<file path="src/rtl/spi_pkg.sv">
// Shared definitions for the MOSI receive path: FSM encodings, default byte width
// and the broadcast address.
package spi_pkg;

  localparam int DSIZE_DEF = 8;
  localparam logic [DSIZE_DEF-1:0] BCAST_ADDR = {DSIZE_DEF{1'b1}};

  typedef enum logic [1:0] {
    IDLE = 2'd0,
    ADDR = 2'd1,
    DATA = 2'd2
  } rx_state_e;

endpackage

</file>
<file path="src/rtl/spi_rx_fifo.sv">
// Synchronous first-word-fall-through frame FIFO; dout shows the head entry and
// reads as zero while empty. A push into a full FIFO is accepted only alongside a pop.
module spi_rx_fifo #(
  parameter int WIDTH      = 16,
  parameter int FIFO_DEPTH = 4
) (
  input  logic                          spi_clk,
  input  logic                          n_reset,
  input  logic                          push,
  input  logic                          pop,
  input  logic [WIDTH-1:0]              din,
  output logic [WIDTH-1:0]              dout,
  output logic [$clog2(FIFO_DEPTH):0]   count,
  output logic                          full,
  output logic                          empty
);

  localparam int AW = $clog2(FIFO_DEPTH);

  logic [WIDTH-1:0] mem [FIFO_DEPTH];
  logic [AW-1:0]    wr_ptr;
  logic [AW-1:0]    rd_ptr;
  logic [AW:0]      cnt;
  logic             do_push;
  logic             do_pop;

  assign empty   = (cnt == '0);
  assign full    = (cnt == (AW+1)'(FIFO_DEPTH));
  assign do_pop  = pop & ~empty;
  assign do_push = push & (~full | do_pop);

  // Power-of-two depth lets the pointers wrap by plain overflow.
  always_ff @(posedge spi_clk or negedge n_reset) begin
    if (!n_reset) begin
      wr_ptr <= '0;
      rd_ptr <= '0;
      cnt    <= '0;
    end else begin
      if (do_push) wr_ptr <= wr_ptr + 1'b1;
      if (do_pop)  rd_ptr <= rd_ptr + 1'b1;
      case ({do_push, do_pop})
        2'b10:   cnt <= cnt + 1'b1;
        2'b01:   cnt <= cnt - 1'b1;
        default: cnt <= cnt;
      endcase
    end
  end

  always_ff @(posedge spi_clk) begin
    if (do_push) mem[wr_ptr] <= din;
  end

  assign dout  = empty ? '0 : mem[rd_ptr];
  assign count = cnt;

endmodule

</file>
<file path="src/rtl/spi_mosi_rx.sv">
// Slave-side MOSI deserializer: rebuilds LSB-first {address, data} frames and queues them.
// Optional build macro ADDR_FILTER_EN keeps only frames for my_addr or the broadcast address.
module spi_mosi_rx
  import spi_pkg::*;
#(
  parameter int DSIZE      = DSIZE_DEF,
  parameter int FIFO_DEPTH = 4
) (
  input  logic                          spi_clk,
  input  logic                          n_reset,
  input  logic                          spi_cs,
  input  logic                          spi_mosi,
  input  logic [DSIZE-1:0]              my_addr,
  input  logic                          rx_rd_en,
  input  logic                          ovr_clr,
  output logic [DSIZE-1:0]              rx_addr,
  output logic [DSIZE-1:0]              rx_data,
  output logic                          rx_valid,
  output logic [$clog2(FIFO_DEPTH):0]   rx_count,
  output logic                          rx_overrun,
  output logic                          frame_err
);

  localparam int            CW   = $clog2(DSIZE);
  localparam logic [CW-1:0] LAST = CW'(DSIZE - 1);

  rx_state_e        state, state_nxt;
  logic [CW-1:0]    bit_cnt, bit_cnt_nxt;
  logic [DSIZE-2:0] shift_reg, shift_nxt;
  logic [DSIZE-1:0] addr_reg, addr_nxt;
  logic             frame_done;
  logic             frame_err_nxt;
  logic             addr_ok;
  logic             push_req;
  logic             fifo_full;
  logic             fifo_empty;
  logic [DSIZE-1:0] frame_data;

  // The top bit of each byte is taken straight from the line, so the shifter holds DSIZE-1 bits.
  assign frame_data = {spi_mosi, shift_reg};

  always_ff @(posedge spi_clk or negedge n_reset) begin
    if (!n_reset) begin
      state     <= IDLE;
      bit_cnt   <= '0;
      shift_reg <= '0;
      addr_reg  <= '0;
      frame_err <= 1'b0;
    end else begin
      state     <= state_nxt;
      bit_cnt   <= bit_cnt_nxt;
      shift_reg <= shift_nxt;
      addr_reg  <= addr_nxt;
      frame_err <= frame_err_nxt;
    end
  end

  always_comb begin
    state_nxt     = state;
    bit_cnt_nxt   = bit_cnt;
    shift_nxt     = shift_reg;
    addr_nxt      = addr_reg;
    frame_done    = 1'b0;
    frame_err_nxt = 1'b0;
    if (spi_cs) begin
      state_nxt     = IDLE;
      bit_cnt_nxt   = '0;
      frame_err_nxt = ((state == ADDR) && (bit_cnt != '0)) || (state == DATA);
    end else begin
      for (int i = 0; i < DSIZE - 1; i++) begin
        if (bit_cnt == CW'(i)) shift_nxt[i] = spi_mosi;
      end
      case (state)
        IDLE: begin
          state_nxt   = ADDR;
          bit_cnt_nxt = CW'(1);
        end
        ADDR: begin
          if (bit_cnt == LAST) begin
            addr_nxt    = frame_data;
            state_nxt   = DATA;
            bit_cnt_nxt = '0;
          end else begin
            bit_cnt_nxt = bit_cnt + 1'b1;
          end
        end
        DATA: begin
          if (bit_cnt == LAST) begin
            frame_done  = 1'b1;
            state_nxt   = ADDR;
            bit_cnt_nxt = '0;
          end else begin
            bit_cnt_nxt = bit_cnt + 1'b1;
          end
        end
        default: begin
          state_nxt   = IDLE;
          bit_cnt_nxt = '0;
        end
      endcase
    end
  end

`ifdef ADDR_FILTER_EN
  assign addr_ok = (addr_reg == my_addr) || (addr_reg == {DSIZE{1'b1}});
`else
  logic unused_my_addr;
  assign unused_my_addr = ^my_addr;
  assign addr_ok        = 1'b1;
`endif

  assign push_req = frame_done & addr_ok;

  // A concurrent pop frees the slot, so only an unpaired push into a full FIFO is a loss.
  always_ff @(posedge spi_clk or negedge n_reset) begin
    if (!n_reset) begin
      rx_overrun <= 1'b0;
    end else if (push_req && fifo_full && !(rx_rd_en && !fifo_empty)) begin
      rx_overrun <= 1'b1;
    end else if (ovr_clr) begin
      rx_overrun <= 1'b0;
    end
  end

  spi_rx_fifo #(
    .WIDTH      (2 * DSIZE),
    .FIFO_DEPTH (FIFO_DEPTH)
  ) u_fifo (
    .spi_clk (spi_clk),
    .n_reset (n_reset),
    .push    (push_req),
    .pop     (rx_rd_en),
    .din     ({addr_reg, frame_data}),
    .dout    ({rx_addr, rx_data}),
    .count   (rx_count),
    .full    (fifo_full),
    .empty   (fifo_empty)
  );

  assign rx_valid = ~fifo_empty;

endmodule
</file>
<file path="config.mk">
export PLATFORM = ihp-sg13g2
export DESIGN_NAME = spi_mosi_rx
export DESIGN_NICKNAME = d
export VERILOG_FILES = /design/src/rtl/spi_pkg.sv /design/src/rtl/spi_rx_fifo.sv /design/src/rtl/spi_mosi_rx.sv
export SDC_FILE = /design/constraint.sdc
export NUM_CORES = 1
export LEC_CHECK = 0
export ABC_CLOCK_PERIOD_IN_PS = 1200
export BUFFER_PORTS_ARGS = -buffer_cell sg13g2_buf_2
export CAP_MARGIN = 25
export CORE_ASPECT_RATIO = 1.25
export CORE_MARGIN = 20
export CORE_UTILIZATION = 47
export DETAILED_ROUTE_END_ITERATION = 12
export HOLD_SLACK_MARGIN = 0.08
export PLACE_DENSITY = 0.7
export SYNTH_ARGS = -nofsm -noshare
export SYNTH_HDL_FRONTEND = slang
export SYNTH_SLANG_ARGS = --single-unit
</file>
<file path="constraint.sdc">
create_clock -name spi_clk -period 1.2 [get_ports spi_clk]
set_input_delay 0 -clock spi_clk [delete_from_list [all_inputs] [get_ports spi_clk]]
set_output_delay 0 -clock spi_clk [all_outputs]
set_load 0.01 [all_outputs]
</file>
<file path="ihp-sg13g2_excerpts/config.mk">
# From ihp-sg13g2/config.mk (excerpt)
# A value set with ?= is a default, which the design's own settings replace.
export DONT_USE_CELLS += \
sg13g2_lgcp_1 \
sg13g2_sighold \
sg13g2_slgcp_1 \
sg13g2_dfrbp_2
export CORE_MARGIN ?= 17.5
export PLACE_DENSITY ?= 0.65
export MIN_ROUTING_LAYER    ?= Metal2
export MAX_ROUTING_LAYER    ?= Metal5
</file>
<file path="ihp-sg13g2_excerpts/tech.lef">
# From ihp-sg13g2/lef/sg13g2_tech.lef (excerpt)
LAYER Metal2
  TYPE ROUTING ;
  DIRECTION VERTICAL ;
  PITCH 0.48 ;
  WIDTH 0.20 ;
END Metal2
LAYER Metal3
  TYPE ROUTING ;
  DIRECTION HORIZONTAL ;
  PITCH 0.42 ;
  WIDTH 0.20 ;
END Metal3
LAYER Metal4
  TYPE ROUTING ;
  DIRECTION VERTICAL ;
  PITCH 0.48 ;
  WIDTH 0.20 ;
END Metal4
LAYER Metal5
  TYPE ROUTING ;
  DIRECTION HORIZONTAL ;
  PITCH 0.42 ;
  WIDTH 0.20 ;
END Metal5
# From ihp-sg13g2/lef/sg13g2_stdcell.lef (excerpt)
SITE CoreSite
  CLASS CORE ;
  SIZE 0.48 BY 3.78 ;
END CoreSite
</file>
<file path="ihp-sg13g2_excerpts/setRC.tcl">
# From ihp-sg13g2/setRC.tcl (excerpt)
# Resistance in kohm and capacitance in pF, per um of wire. Final timing uses extracted values instead.
set_layer_rc -layer Metal2 -resistance 2.53519E-03 -capacitance 1.69121E-04
set_layer_rc -layer Metal3 -resistance 1.54329E-03 -capacitance 1.82832E-04
set_layer_rc -layer Metal4 -resistance 6.31424E-04 -capacitance 1.66454E-04
set_layer_rc -layer Metal5 -resistance 6.84051E-04 -capacitance 8.57431E-05
set_wire_rc -signal -resistance 2.07259E-03 -capacitance 1.73072E-04
set_wire_rc -clock -resistance 2.48603E-03 -capacitance 1.44812E-04
</file>
<file path="ihp-sg13g2_excerpts/cells.lib">
/* An excerpt, not the whole library; the values are those that the flow read. Cells: for some kinds
   of gate, the type with the most total area after synthesis. It also covers part of the worst
   setup path after synthesis. Delay tables are given for some arcs of that path, cut to the rows
   and columns near its slews and loads. Other cells, attributes and tables are omitted. */
/* ihp-sg13g2/lib/sg13g2_stdcell_typ_1p20V_25C.lib */
library (sg13g2_stdcell_typ_1p20V_25C) {
  delay_model : table_lookup;
  capacitive_load_unit (1,pf);
  leakage_power_unit : "1pW";
  time_unit : "1ns";
  voltage_unit : "1V";
  input_threshold_pct_fall : 50;
  input_threshold_pct_rise : 50;
  nom_temperature : 25;
  nom_voltage : 1.2;
  output_threshold_pct_fall : 50;
  output_threshold_pct_rise : 50;
  slew_lower_threshold_pct_fall : 20;
  slew_lower_threshold_pct_rise : 20;
  slew_upper_threshold_pct_fall : 80;
  slew_upper_threshold_pct_rise : 80;
  operating_conditions (sg13g2_stdcell_typ_1p20V_25C) {
    process : 1;
    temperature : 25;
    voltage : 1.2;
  }
  lu_table_template (TIMING_DELAY_7x7ds1) {
    variable_1 : input_net_transition;
    variable_2 : total_output_net_capacitance;
  }
  cell (sg13g2_buf_8) {
    area : 23.5872;
    pin (X) {
      direction : "output";
      function : "A";
      timing () {
        related_pin : "A";
        timing_sense : positive_unate;
        timing_type : combinational;
        cell_rise (TIMING_DELAY_7x7ds1) {
          index_1 ("0.0966, 0.174, 0.3294, 0.6408");
          index_2 ("0.001, 0.1872, 0.312");
          values ( \
            "0.0936785, 0.167695, 0.211413", \
            "0.118276, 0.194256, 0.23788", \
            "0.153844, 0.234287, 0.277558", \
            "0.202884, 0.292883, 0.335451" \
          );
        }
      }
    }
    pin (A) {
      direction : "input";
      capacitance : 0.00856578;
      rise_capacitance : 0.00870885;
      fall_capacitance : 0.00842272;
    }
  }
  cell (sg13g2_dfrbpq_1) {
    area : 48.9888;
    cell_leakage_power : 510.516;
    pin (Q) {
      direction : "output";
      function : "IQ";
      timing () {
        related_pin : "CLK";
        timing_sense : non_unate;
        timing_type : rising_edge;
        cell_rise (TIMING_DELAY_7x7ds1) {
          index_1 ("0.0186, 0.0966, 0.174");
          index_2 ("0.001, 0.0234, 0.039, 0.0648");
          values ( \
            "0.156312, 0.221556, 0.264872, 0.336742", \
            "0.193883, 0.259702, 0.303134, 0.374646", \
            "0.219552, 0.28525, 0.328671, 0.400172" \
          );
        }
      }
    }
    pin (CLK) {
      direction : "input";
      capacitance : 0.00276968;
      rise_capacitance : 0.00296935;
      fall_capacitance : 0.00253673;
    }
    pin (D) {
      direction : "input";
      capacitance : 0.00141962;
      rise_capacitance : 0.00140953;
      fall_capacitance : 0.00142972;
    }
    pin (RESET_B) {
      direction : "input";
      capacitance : 0.00508666;
      rise_capacitance : 0.00509659;
      fall_capacitance : 0.00507838;
    }
    ff (IQ,IQN) {
      clear : "RESET_B'";
      clocked_on : "CLK";
      next_state : "D";
    }
  }
  cell (sg13g2_mux2_1) {
    area : 18.144;
    cell_leakage_power : 246.339;
    pin (X) {
      direction : "output";
      function : "(!S*A0)+(S*A1)";
    }
    pin (A0) {
      direction : "input";
      capacitance : 0.00278055;
      rise_capacitance : 0.00282301;
      fall_capacitance : 0.00273808;
    }
    pin (A1) {
      direction : "input";
      capacitance : 0.00288461;
      rise_capacitance : 0.0029269;
      fall_capacitance : 0.00284232;
    }
    pin (S) {
      direction : "input";
      capacitance : 0.00505031;
      rise_capacitance : 0.00509659;
      fall_capacitance : 0.00500403;
    }
  }
  cell (sg13g2_nand3_1) {
    area : 9.072;
    pin (Y) {
      direction : "output";
      function : "!(A*B*C)";
      timing () {
        related_pin : "B";
        timing_sense : negative_unate;
        timing_type : combinational;
        cell_fall (TIMING_DELAY_7x7ds1) {
          index_1 ("0.0966, 0.174");
          index_2 ("0.001, 0.0234");
          values ( \
            "0.0793009, 0.223065", \
            "0.0964369, 0.254611" \
          );
        }
      }
    }
    pin (A) {
      direction : "input";
      capacitance : 0.00287977;
      rise_capacitance : 0.00291574;
      fall_capacitance : 0.0028438;
    }
    pin (B) {
      direction : "input";
      capacitance : 0.00300949;
      rise_capacitance : 0.00311491;
      fall_capacitance : 0.00290407;
    }
    pin (C) {
      direction : "input";
      capacitance : 0.00297917;
      rise_capacitance : 0.00310025;
      fall_capacitance : 0.00285809;
    }
  }
  cell (sg13g2_nor2_2) {
    area : 10.8864;
    pin (Y) {
      direction : "output";
      function : "!(A+B)";
      timing () {
        related_pin : "B";
        timing_sense : negative_unate;
        timing_type : combinational;
        cell_rise (TIMING_DELAY_7x7ds1) {
          index_1 ("0.0186, 0.0966, 0.174");
          index_2 ("0.039, 0.0648");
          values ( \
            "0.144975, 0.219761", \
            "0.179925, 0.255235", \
            "0.212425, 0.289809" \
          );
        }
      }
    }
    pin (A) {
      direction : "input";
      capacitance : 0.00580332;
      rise_capacitance : 0.0057576;
      fall_capacitance : 0.00584904;
    }
    pin (B) {
      direction : "input";
      capacitance : 0.00560432;
      rise_capacitance : 0.00575112;
      fall_capacitance : 0.00545751;
    }
  }
  cell (sg13g2_nor2b_1) {
    area : 9.072;
    cell_leakage_power : 130.258;
    pin (Y) {
      direction : "output";
      function : "!(A+!B_N)";
    }
    pin (A) {
      direction : "input";
      capacitance : 0.00292348;
      rise_capacitance : 0.00299738;
      fall_capacitance : 0.00284958;
    }
    pin (B_N) {
      direction : "input";
      capacitance : 0.00226593;
      rise_capacitance : 0.00229613;
      fall_capacitance : 0.00223574;
    }
  }
  cell (sg13g2_xnor2_1) {
    area : 14.5152;
    cell_leakage_power : 194.767;
    pin (Y) {
      direction : "output";
      function : "!(A^B)";
    }
    pin (A) {
      direction : "input";
      capacitance : 0.00562179;
      rise_capacitance : 0.00565498;
      fall_capacitance : 0.0055886;
    }
    pin (B) {
      direction : "input";
      capacitance : 0.00508831;
      rise_capacitance : 0.00510961;
      fall_capacitance : 0.00506701;
    }
  }
}
</file>
# Word level (Yosys, flattened, before mapping)

Memories as Yosys holds them, arrays and structs flattened.
Cells that the tools add are included.

Register bits after elaboration: 29
Memory bits (read-only): 0
Memory bits (writable): 64
Memories: 1
Bits in latches: 0
Input port bits: 14

Memories:

| name       | depth | bits a word | read ports | clocked after memory_dff | write ports | RTL line          | RTL |
|---|---|---|---|---|---|---|---|
| u_fifo.mem | 4     | 16          | 1          | 0                        | 1           | spi_rx_fifo.sv:20 | `logic [WIDTH-1:0] mem [FIFO_DEPTH];` |

$lt $le $gt $ge: 0
Equality and inequality tests: 14
Multipliers: 0
Bitwise logic cells: 6
$add $sub $neg: 5
Reductions and logical operators: 23
Mux-type cells: 17
Shift operators: 0
Div/mod/pow operators: 0

Operator list:

| operator              | number |
|---|---|
| $mux W16              | 1 |
| $reduce_and A2 Y1     | 8 |
| $eq A3 B3 Y1 const B  | 5 |
| $pmux W3 S2           | 2 |
| $mux W1               | 8 |
| $add A3 B1 Y3 const B | 2 |
| $eq A3 B2 Y1 const B  | 2 |
| $logic_not A3 Y1      | 2 |
| $mux W2               | 3 |
| $mux W3               | 2 |
| $ne A3 B2 Y1 const B  | 2 |
| $pmux W2 S3           | 1 |
| $add A2 B1 Y2 const B | 2 |
| $eq A2 B1 Y1 const B  | 2 |
| $eq A2 B2 Y1 const B  | 2 |
| $logic_and A1 B1 Y1   | 4 |
| $reduce_bool A2 Y1    | 2 |
| $eq A3 B1 Y1 const B  | 1 |
| $not A1 Y1            | 3 |
| $reduce_and A3 Y1     | 1 |
| $reduce_bool A3 Y1    | 1 |
| $sub A3 B1 Y3 const B | 1 |
| $and A1 B1 Y1         | 2 |
| $logic_not A1 Y1      | 2 |
| other kinds (4)       | 4 |

# Logic depth before layout (Yosys ltp)

Depth after elaboration: 7
Mapped depth: 8
Mapped depth without buffers: 5

# Modules after synthesis

Synthesis repeated with hierarchy kept, for this count alone.

Cell total of the unflattened synthesis: 303
Area, all modules: 7956.1 um^2

By module, submodules not included:

| module      | cells an instance | area an instance (um^2) | times used |
|---|---|---|---|
| spi_rx_fifo | 224               | 6203.4                  | 1 |
| spi_mosi_rx | 79                | 1752.7                  | 1 |

# Least setup slack after synthesis

OpenSTA, ideal clock, no wires.

Path kind: register to register
From: register bit_cnt[0]
To: memory u_fifo.mem[3][0]
Path buffers: 1
Cell stages (with the launch flop): 7
Setup time: 122 ps
Slack: -85 ps
Arrival time: 1163 ps
Period minus slack after synthesis: 1285 ps
Cell sequence: dfrbpq_1 nand2_2 nor3_2 nand3_1 nor2_2 buf_8 mux2_1

Cells in the longest elaborated chain, start to end: 7

RTL lines:

| element                       | RTL line          | RTL |
|---|---|---|
| from (decl)                   | spi_mosi_rx.sv:28 | `logic [CW-1:0] bit_cnt, bit_cnt_nxt;` |
| from (signal assigned)        | spi_mosi_rx.sv:51 | `bit_cnt <= bit_cnt_nxt;` |
| $eq A3 B3 Y1                  | spi_mosi_rx.sv:88 | `if (bit_cnt == LAST) begin` |
| $mux W1                       | spi_mosi_rx.sv:88 |  |
| $mux W1                       | spi_mosi_rx.sv:73 | `case (state)` |
| $mux W1                       | spi_mosi_rx.sv:65 | `if (spi_cs) begin` |
| $and A1 B1 Y1                 | spi_rx_fifo.sv:30 | `assign do_push = push & (~full \| do_pop);` |
| $mux W1                       | spi_rx_fifo.sv:50 | `if (do_push) mem[wr_ptr] <= din;` |
| $mux W1 (not written as such) | spi_rx_fifo.sv:50 |  |
| to (decl)                     | spi_rx_fifo.sv:20 |  |

No other way between the ends.

# Worst setup path in the final report

From: input spi_cs
To: memory u_fifo.mem[1][14]

Cells in the longest elaborated chain, start to end: 4

RTL lines:

| element                       | RTL line          | RTL |
|---|---|---|
| from (decl)                   | spi_mosi_rx.sv:11 | `input logic spi_cs,` |
| $mux W1                       | spi_mosi_rx.sv:65 |  |
| $and A1 B1 Y1                 | spi_rx_fifo.sv:30 |  |
| $mux W1                       | spi_rx_fifo.sv:50 |  |
| $mux W1 (not written as such) | spi_rx_fifo.sv:50 |  |

No other way between the ends.

# Use of the excerpt's cells after synthesis

Cells by type:

| cell type        | number | area (um^2) |
|---|---|---|
| dfrbpq_1         | 93     | 4556.0 |
| mux2_1           | 73     | 1324.5 |
| nor2b_1          | 17     | 154.2 |
| xnor2_1          | 6      | 87.1 |
| buf_8            | 3      | 70.8 |
| nand3_1          | 4      | 36.3 |
| nor2_2           | 1      | 10.9 |
| other types (26) | 96     | 1460.6 |
| total            | 293    | 7700.3 |

# Worst setup path after synthesis, arc by arc

OpenSTA, ideal clock, no wires.

Path kind: register to register
Launch clock arrival: 0.0000 ns

Arcs:

| cell type | pins     | edge in and out | input slew (ns) | load capacitance (pF) | arc delay (ns) | arrival at the output (ns) |
|---|---|---|---|---|---|---|
| dfrbpq_1  | CLK to Q | rise to rise    | 0.0000          | 0.0256                | 0.2186         | 0.2186 |
| nand2_2   | A to Y   | rise to fall    | 0.1120          | 0.0248                | 0.1166         | 0.3352 |
| nor3_2    | B to Y   | fall to rise    | 0.0968          | 0.0174                | 0.1642         | 0.4994 |
| nand3_1   | B to Y   | rise to fall    | 0.1504          | 0.0127                | 0.1718         | 0.6712 |
| nor2_2    | B to Y   | fall to rise    | 0.1384          | 0.0392                | 0.1982         | 0.8694 |
| buf_8     | A to X   | rise to rise    | 0.1873          | 0.0510                | 0.1418         | 1.0112 |
| mux2_1    | S to X   | rise to fall    | 0.0454          | 0.0014                | 0.1514         | 1.1626 |

Arrival time: 1.1626 ns
Required time: 1.0780 ns
Slack: -0.0845 ns

==> flow_metrics.tcl <==
set metrics [dict create \
    start_kind "primary input" \
    clk_path_buf_depth 2 \
    final_max_slew_viol_count 0 \
    tap_cells 0 \
    grt_most_used_layer "Metal2" \
    swShare_pct 14.7 \
    worstSkewPairLatency_ps 290 \
    ys.flop_type "dfrbpq_1" \
    cp.arrival_ps 1360 \
    drv_fanout 1 \
    synth_largest_area_cell "dfrbpq_1" \
    syn_inst 293 \
    num_rows 37 \
    area_delta_synth_final_pct 25.1 \
    largest_register_ffs 64 \
    instances_no_fill 443 \
    fin_util_pct 60.3 \
    final_antenna_net_count 0 \
    reg2regPathDepth 7 \
    layout.nets 456 \
    fill_cells 784 \
    power_frac_clock_pct 36.4 \
    synth.distinct_cells 33 \
    drv_cap 0 \
    end_kind "flop" \
    htreeDepth 4 \
    path_class "in -> reg" \
    drive_above_1_share_pct 19.9 \
    core_area_sq_um 16000 \
    final-seq-area_sq_um 4560 \
    clock-root-buffer "buf_8" \
    synth_most_common_cell "dfrbpq_1" \
    metal3WireLength_um 4720 \
    dp.cells 413 \
    use_metal2_pct 15.6 \
    rsz0062_at_grt "true" \
    dieArea_sq_um 28300 \
    wl_metal4_um 28 \
    die_y_um 183 \
    grt_pass1_wl_um 18300 \
    synth.top_cell.area_share_pct 59.2 \
    gp_congestion 0.482 \
    num_vias 2502 \
    p_per_area_nw_per_um2 825 \
    synth_commonest_cells "dfrbpq_1, mux2_1, nor2b_1, mux4_1, mux2_2" \
    clk_pin_slew_ps 30 \
    grt.metal3_usage_pct 8.76 \
    outcome "finished, violations left" \
    ir_worst_vdd_mv 7.01 \
    period_share_pct 99.2 \
    via_per_inst 5.65 \
    finalSetupViolCount 0 \
    wl_um 11700 \
    grt_pass1_vias 2735 \
    drc_errors 0 \
    switching_power_mw 1.17 \
    diodes 0 \
    fmax_mhz 840 \
    initial_core_util_pct 48.2 \
    ys_seq_area_share_pct 59.2 \
    antenna_found_initial 0 \
    design.portCount 36 \
    die_x_um 154 \
    yosys_warnings 1 \
    place_hpwl_um 8740 \
    p_leak_nw 465 \
    metal4_usage_pct 0 \
    hold_violations 0 \
    grt_use_total_pct 5.88 \
    layout_min_cycle_time_ps 1190 \
    finClkSkew_ps 4.98 \
    tightest_slew_ps 224 \
    syn-mean-instance-area_sq_um 26.3 \
    internal_power_mw 6.78 \
    drt_first_pass_iters 4 \
    combPwrFrac_pct 8.9 \
    synth_seq_cells 93 \
    multiInputGateArea_sq_um 2940 \
    grt_max_degree 17 \
    crit_fanout 7 \
    post_drt_wl_per_cell_um 26.3 \
    hold_path_class "in -> reg" \
    violations "max-fanout violations" \
    pwr-share-seq_pct 54.7 \
    cts_buffers 17 \
    grt_overflow_total 0 \
    syn_area_sq_um 7700 \
    slew-limit-headroom_pct 91.1 \
    critPathRequiredTime_ps 1370 \
    min_path_cells 4 \
    synth_area_leaders "dfrbpq_1, mux2_1, mux4_1" \
    drt-initial-drc-count 51 \
    cts_tree "built" \
    wl_metal2_um 6910 \
    cts_num_sinks 93 \
    io_buffers 27 \
]
[worst paths after layout]
path	startpoint	to	slack [ps]
max	spi_cs	u_fifo.mem[1][14]	9
min	ovr_clr	rx_overrun	270
max in group asynchronous	n_reset	addr_reg[4]	610
max reg2reg	bit_cnt[0]	u_fifo.mem[1][14]	30
min in group asynchronous	n_reset	state[0]	290
min reg2reg	rx_overrun	rx_overrun	300
[layout by cell type (no fill, tap or decap), types with 2 or more instances in the layout]
cell type / count
xnor2_1: 6
buf_16: 17
nor2_1: 5
inv_1: 7
dfrbpq_1: 91
dfrbpq_2: 2
dlygate4sd3_1: 5
o21ai_1: 7
buf_8: 6
buf_4: 6
mux2_1: 73
nor3_1: 6
nand2_1: 4
nor2b_1: 17
nand2b_1: 4
mux2_2: 9
buf_2: 38
nand3_1: 4
nand4_1: 2
tiehi: 64
a21oi_1: 4
nor3_2: 3
nand2b_2: 3
and2_1: 3
nor4_1: 2
mux4_1: 16
buf_1: 29
nand3b_1: 2
[cells by family after synthesis]
group                     share of synthesized area [%]
and+or+nand+nor                                    7.59
other                                            0.0943
AOI/OAI and AO/OA                                  1.79
DFF                                                59.2
buffers and inverters                              2.78
muxes                                              27.5
xor gates and xnor gates                           1.13
[layer usage]
layer / vias to the layer above / share of wire [%]
Metal5: - / 0
Metal4: 0 / 0.24
Metal2: 1106 / 59
Metal3: 14 / 40
Metal1: 1382 / -
[worst max-delay path, cell delays in order]
cell and delay, ps:
dlygate4sd3_1 360, buf_2 100, nand2b_2 120, nor3_2 100, nand3_1 170, buf_1 120, nand2b_2 150, buf_8 120
mux2_1 140
[power groups by stage]
stage	sequential (mW)	combinational, mW	clock, mW
CTS	4.34	0.704	2.94
global route	4.35	0.736	3.05
detailed placement	4.38	0.693	0
floorplan	4.35	0.606	0
global placement	4.38	0.692	0
finish	4.34	0.706	2.89
[stage by stage]
step | area (sq um) | total power, mW | hold WS, ps | worst slack [ps] | setup TNS, ps
6_report | 9630 | 7.94 | 267 | 9.01 | 0
3_5_place_dp | 8590 | 5.08 | 194 | -60.3 | -836
5_1_grt | 9630 | 8.13 | 273 | -62.9 | -1200
4_1_cts | 9470 | 7.98 | 259 | 5.83 | 0
2_1_floorplan | 8170 | 4.96 | 97.0 | -77.4 | -957
3_3_place_gp | 8590 | 5.07 | 192 | -53.9 | -624
[repair_timing]
action / CTS / global route
setup buffers: 3 / 3
hold buffers: 5 / 0
gates resized for setup: 2 / 25
pin swaps: 2 / 5
endpoints found under the hold margin: 25 / 0
setup endpoints to repair: 33 / 79
[final cells by class]
type                            instances  share of cell area (%)
Clock buffer                           17                    7.78
Clock inverter                          3                   0.169
Inverter                                4                   0.226
Multi-Input combinational cell        178                    30.5
Sequential cell                        93                    47.3
Tie cell                               64                    4.82
Timing Repair Buffer                   84                    9.21
Power figures use the tool's default switching activity.
